### src/rtl/powlib_cntr.sv
// Parameterised synchronous up/down counter used as FIFO pointer and occupancy primitive.
// Advances by a fixed step X or a signed per-cycle delta dx; supports clear and optional load.
module powlib_cntr #(
    parameter int             W    = 16,
    parameter logic [W-1:0]   X    = 1,
    parameter logic [W-1:0]   INIT = 0,
    parameter bit             ELD  = 1'b1,
    parameter bit             EDX  = 1'b0,
    parameter bit             EAR  = 1'b0
) (
    input  logic         clk,
    input  logic         rst,
    output logic [W-1:0] cntr,
    input  logic         adv,
    input  logic [W-1:0] dx,
    input  logic         clr,
    input  logic         ld,
    input  logic [W-1:0] nval
);

    logic [W-1:0] step;

    // EAR is accepted only so older instantiations still elaborate; reset is always synchronous.
    if (EAR) begin : g_ear_ignored
    end

    assign step = EDX ? dx : X;

    always_ff @(posedge clk) begin
        if (rst) begin
            cntr <= INIT;
        end else if (clr) begin
            cntr <= INIT;
        end else if (ELD && ld) begin
            cntr <= nval;
        end else if (adv) begin
            // Modulo-2^W add: dx of all-ones decrements, dx of zero holds.
            cntr <= cntr + step;
        end
    end

endmodule

### config.mk
export PLATFORM = asap7
export DESIGN_NAME = powlib_cntr
export DESIGN_NICKNAME = d
export VERILOG_FILES = /design/src/rtl/powlib_cntr.sv
export SDC_FILE = /design/constraint.sdc
export NUM_CORES = 1
export LEC_CHECK = 0
export BUFFER_PORTS_ARGS = -buffer_cell BUFx3_ASAP7_75t_R
export CAP_MARGIN = 20
export CORE_ASPECT_RATIO = 1.75
export CORE_MARGIN = 1
export CORE_UTILIZATION = 30
export CORNER = TC
export DETAILED_ROUTE_END_ITERATION = 8
export PLACE_DENSITY = 0.51
export REMOVE_ABC_BUFFERS = 1
export SETUP_SLACK_MARGIN = 30.0
export SKIP_CTS_REPAIR_TIMING = 1
export SLEW_MARGIN = 20
export SYNTH_ARGS = -nofsm -noshare
export SYNTH_HDL_FRONTEND = slang
export SYNTH_SLANG_ARGS = --single-unit
### constraint.sdc
# times in ps, capacitances in fF
create_clock -name clk -period 320 [get_ports clk]
set_input_delay 16 -clock clk [delete_from_list [all_inputs] [get_ports clk]]
set_output_delay 16 -clock clk [all_outputs]
set_load 3 [all_outputs]
==> impl_metrics.json, run 1 <==
{
  "synth_area_leaders": "DFFHQNx1 30%, OR4x1 7.8%, NOR2x1 6.7%",
  "synth_comb_area_leader": "simple AND/OR/NAND/NOR gates",
  "synth_cell_types": 25,
  "wire_per_inst_um": 1.59,
  "cp_top_family": "simple AND/OR/NAND/NOR gates",
  "largest_register_ffs": 16,
  "period_minus_slack_ps": 247,
  "r2r_setup_slack_ps": 73,
  "cp-startpoint": "cntr[0]",
  "hpwl_um": 294,
  "htree_levels": 1,
  "p_per_area_mw_per_mm2": 5720,
  "end_kind": "flop",
  "synth_compound_area_share_pct": 18.6,
  "ff2ff_path_depth": 4,
  "crit_type": "flop to flop",
  "cp.depth": 4,
  "drv_cap": 0,
  "top_register": "cntr",
  "nets": 208,
  "port_buffers": 36,
  "ys_ff_latch": 16,
  "hp-class": "primary input to flop",
  "synth_xor_area_share_pct": 6.41,
  "areaGrowthSynthToFinish_pct": 32.5,
  "drt_iter0_markers": 24,
  "syn_avg_cell_area_um2": 0.117,
  "fp-row-count": 35,
  "cts_buffer_depth": 2,
  "pin_count": 53,
  "cts_buffers": 3,
  "leakagePower_nw": 18.0,
  "layout_common_cells": "36 x BUFx3, 18 x INVx1, 16 x DFFHQNx1",
  "mappedNetlistArea_um2": 15.7,
  "setup_viol": 0,
  "yosys.area.top_type_share_pct": 29.7,
  "clock_sinks": 16,
  "cp_slowest_stage_delay_ps": 77,
  "utilization_pct": 40.7,
  "holdCritStartpoint": "nval[8]",
  "root_buffer": "BUFx2",
  "reg_top3": "cntr x16",
  "initial_utilization_pct": 30.7,
  "wirelength_um": 380,
  "max_slew_margin_pct": 55.1,
  "whs_endpoint": "cntr[8]",
  "drive_gt1_share_pct": 36.7,
  "critPathLaunchType": "flop",
  "final-seq-area_um2": 4.67,
  "gr-total-overflow": 0,
  "crit_fanout": 6,
  "yosys.area_share.simple_pct": 36.4,
  "synthAdderAreaFrac_pct": 0,
  "outcome": "finished clean",
  "irDropWorstVdd_mv": 2.29,
  "core-area_um2": 51.0,
  "min_period_over_period_pct": 77.3,
  "crit_required_ps": 361,
  "syn_inst": 134,
  "vias": 1358,
  "drc": 0,
  "mostFrequentLayoutCell": "BUFx3",
  "path_cells": "OR4x1, OR4x1, XNOR2x1, AO22x2",
  "critPathArrivalTime_ps": 289,
  "ys_seq_area_share_pct": 29.7,
  "clk_pin_slew_worst_paths_ps": 29,
  "diodes": 0,
  "dpl-instance-area_um2": 20.3,
  "fin_skew_ps": 3.33,
  "grt_use_total_pct": 5.42,
  "slew_violations": 0,
  "fmax_mhz": 4040,
  "holdPathStages": 3,
  "reg2reg_to": "cntr[12]",
  "timing.setup.tns_ps": 0,
  "dieArea_um2": 86.4,
  "dieHeight_um": 11.6,
  "grt_pass1_wl_um": 613,
  "path_buf_inv": 0,
  "die_w_um": 7.47,
  "crit-reg2reg-launch": "cntr[0]",
  "worst_slew_pin_slew_ps": 144,
  "grt_pass1_vias": 1407,
  "place_congestion": 0.501,
  "multi_input_area_um2": 9.64,
  "fill_cells": 311,
  "cpMaxStageDelayCell": "DFFHQNx1",
  "crit_path_frequent_cell": "OR4x1",
  "rsz0062_at_grt": "false",
  "finalInstanceArea_um2": 20.8,
  "synth_area_leader_cell": "DFFHQNx1",
  "hold_ws_ps": 6.26,
  "ant_nets": 0,
  "clk_latency_ps": 44,
  "yosysWarnings": 1,
  "via_per_inst": 5.68,
  "hold_viol": 0,
  "cts_tree": "done",
  "dr.pass1.iters": 2,
  "grt_max_degree": 27
}
## routing by layer
metal	vias up	share of wire [%]	wire length [um]	global-route usage (%)
M7	-	0	0	0
M6	0	0	0	0
M5	0	6.6	25	2.62
M4	26	5.5	21	1.45
M3	59	56	212	12.9
M2	726	32	120	9.12
M1	547	-	-	-
## Yosys cell counts
| cell | count |
|---|---|
| INVx1 | 18 |
| DFFHQNx1 | 16 |
| NOR2x1 | 12 |
| OR3x1 | 12 |
| OR4x1 | 12 |
| AND2x2 | 7 |
| AND3x1 | 7 |
| BUFx2 | 7 |
| AO22x1 | 6 |
| AO21x1 | 5 |
| AND4x1 | 3 |
| AND5x1 | 3 |
| AO32x1 | 3 |
| OA211x2 | 3 |
| OR2x2 | 3 |
| XNOR2x1 | 3 |
| XNOR2x2 | 3 |
| AO221x1 | 2 |
| OA21x2 | 2 |
| OAI21x1 | 2 |
| AO22x2 | 1 |
| AOI21x1 | 1 |
| BUFx3 | 1 |
| NAND2x1 | 1 |
| NOR3x1 | 1 |
## tightest hold or removal path, delay by kind of cell
family / cells / cell delay (ps)
AOI/OAI and AO/OA: 2 / 38
buffers and inverters: 1 / 14
## power breakdown
| part | internal, mW | total [mW] | leakage, nW | switching, mW |
|---|---|---|---|---|
| registers | 0.0612 | 0.0644 | 3.55 | 0.00313 |
| clock network | 0.00979 | 0.0286 | 0.205 | 0.0188 |
| logic | 0.0140 | 0.0261 | 14.3 | 0.0120 |
| total | 0.0851 | 0.119 | 18.0 | 0.0339 |
## logic make-up (layout without fill, tap and decap cells)
family / count (synthesis) / after routing
XOR/XNOR: 6 / 6
AO/OA/AOI/OAI: 25 / 25
AND/OR/NAND/NOR: 61 / 61
flip-flops: 16 / 16
buffers and inverters: 26 / 61
## worst max path at each step
stage,end,slack [ps]
CTS,cntr[13],74
floorplan,cntr[13],88
global placement,cntr[13],76
finish,cntr[12],73
detailed placement,cntr[13],76
global route,cntr[13],67
## stage by stage
stage / worst slack [ps] / std cells / total power, mW
floorplan: 87.5 / 126 / 0.0798
global placement: 76.4 / 232 / 0.0921
detailed placement: 76.1 / 232 / 0.0924
CTS: 73.7 / 235 / 0.119
global route: 67.2 / 239 / 0.123
finish: 72.5 / 239 / 0.119
## cell type report
cell class / instances / share of cell area [%]
Multi-Input combinational cell: 92 / 46.4
Clock buffer: 3 / 1.05
Timing Repair Buffer: 40 / 16.5
Sequential cell: 16 / 22.4
Tap cell: 70 / 9.82
Inverter: 18 / 3.79
Note: power is estimated with default switching activity, not from simulation.
==> run 2: changes to the inputs <==
- PLACE_DENSITY: 0.51 -> 0.53
- clock period: 320 -> 203 ps (I/O delays scaled with it)
==> run 2 against run 1 <==
  * The flow now finishes with violations (setup timing)
  * Die area did not move
  * Largest power group unchanged
  * Critical path type unchanged
  * Largest cell class unchanged
  * Highest routed layer unchanged
  * Flip-flop and latch count did not move
  * Non-clock buffer count rose by 34
  * Clock-buffer cell count rose by 1
  * Critical path depth did not move
==> impl_metrics.json, run 2 (synthesized netlist as in run 1, its figures left out) <==
{
  "drv_cap": 0,
  "die_w_um": 7.47,
  "pin_count": 53,
  "fp-row-count": 35,
  "root_buffer": "BUFx2",
  "final_cells": 274,
  "drive_gt1_share_pct": 53.4,
  "hpwl_um": 323,
  "nets": 242,
  "grtUsagem4_pct": 1.68,
  "r2r_setup_slack_ps": -25,
  "holdCritStartpoint": "nval[2]",
  "cpMaxStageDelayCell": "DFFHQNx1",
  "place_congestion": 0.499,
  "dr.pass1.iters": 2,
  "crit_path_frequent_cell": "OR4x1",
  "grt_busiest_layer": "M3",
  "clk_pin_slew_worst_paths_ps": 31,
  "critPathLaunchType": "flop",
  "period_minus_slack_ps": 228,
  "outcome": "complete, but fails checks",
  "port_buffers": 36,
  "largest_register_ffs": 16,
  "dieArea_um2": 86.4,
  "hold_viol": 0,
  "vias": 1506,
  "setup_viol": 12,
  "reg2reg_to": "cntr[13]",
  "end_kind": "flop",
  "cts_buffers": 3,
  "wire_per_inst_um": 1.48,
  "setup_ws_ps": -25.1,
  "crit-reg2reg-launch": "cntr[5]",
  "p_per_area_mw_per_mm2": 8580,
  "worst_slew_pin_slew_ps": 94.2,
  "use_m3_pct": 12.8,
  "areaGrowthSynthToFinish_pct": 58.6,
  "grt_pass1_wl_um": 652,
  "rsz0062_at_grt": "true",
  "htree_levels": 1,
  "mostFrequentLayoutCell": "BUFx3",
  "diodes": 0,
  "drt_iter0_markers": 66,
  "power.total_uw": 213,
  "fin_skew_ps": 4.33,
  "dieHeight_um": 11.6,
  "hold_ws_ps": 0.589,
  "cp-startpoint": "cntr[5]",
  "cp_slowest_stage_delay_ps": 63,
  "holdPathStages": 4,
  "fill_cells": 310,
  "wirelength_um": 405,
  "fmax_mhz": 4380,
  "initial_utilization_pct": 30.7,
  "core-area_um2": 51.0,
  "max_slew_margin_pct": 70.6,
  "clock_sinks": 16,
  "use_m2_pct": 10.4,
  "ff2ff_path_depth": 4,
  "layout_common_cells": "50 x BUFx3, 16 x DFFHQNx1, 14 x BUFx6f, 13 x BUFx2",
  "cts_tree": "done",
  "reg_top3": "cntr x16",
  "utilization_pct": 48.7,
  "grt_use_total_pct": 5.73,
  "hp-class": "primary input to flop",
  "path_cells": "OR4x1, OR4x1, OR4x1, AO32x1",
  "drc": 0,
  "top_register": "cntr",
  "cts_buffer_depth": 2,
  "clk_latency_ps": 45,
  "gr-total-overflow": 0,
  "violations": "setup timing",
  "critPathArrivalTime_ps": 270,
  "irDropWorstVdd_mv": 4.12,
  "dp_cells": 252,
  "crit_type": "flop to flop",
  "slew_violations": 0,
  "leakagePower_nw": 26.4,
  "timing.setup.tns_ps": -207,
  "grt_pass1_vias": 1520,
  "grt_max_degree": 26,
  "crit_required_ps": 245,
  "ant_nets": 0,
  "via_per_inst": 5.50,
  "crit_fanout": 4,
  "whs_endpoint": "cntr[2]",
  "min_period_over_period_pct": 112
}
## run 2: cell types whose count changed in the layout (fill, tap and decap cells not counted), sizes merged
cell | before | now
BUF | 43 | 78
## run 2: worst max-delay path, delay by kind of cell, from the launching register on
family           cells  cell delay (ps)
AO/OA/AOI/OAI        1               31
AND/OR/NAND/NOR      3              130
flip-flops           1               63
## run 2: worst max path at each step
stage / endpoint / slack, ps
global placement: cntr[13] / -24
floorplan: cntr[13] / -29
detailed placement: cntr[13] / -26
CTS: cntr[13] / -28
finish: cntr[13] / -25
global route: cntr[10] / -30
## run 2: metrics by stage
| step | setup slack [ps] | cell area, um2 |
|---|---|---|
| final | -25.1 | 24.9 |
| after global routing | -29.7 | 24.9 |
| after CTS | -28.4 | 22.4 |
| after detailed placement | -26.1 | 22.0 |
| after global placement | -23.7 | 22.0 |
| after floorplan | -29.5 | 15.1 |
## run 2: where the power goes
part	switching [mW]	internal (mW)
clock network	0.0315	0.0242
logic	0.0250	0.0336
registers	0.00270	0.0965
## run 2: metal layers
metal  wire length, um  up-vias
M1                   -      614
M2                 129      794
M3                 220       74
M4                  29       24
M5                  25        0
M6                   0        0
M7                   0        -
## run 2: layout make-up
type | instances | area, um2 | share of cell area [%]
inverters | 18 | 1.05 | 4.22
well taps | 70 | 2.04 | 8.21
repair buffers | 74 | 7.14 | 28.7
clock buffers | 4 | 0.335 | 1.35
multi-input cells | 92 | 9.64 | 38.7
flip-flops and latches | 16 | 4.67 | 18.8
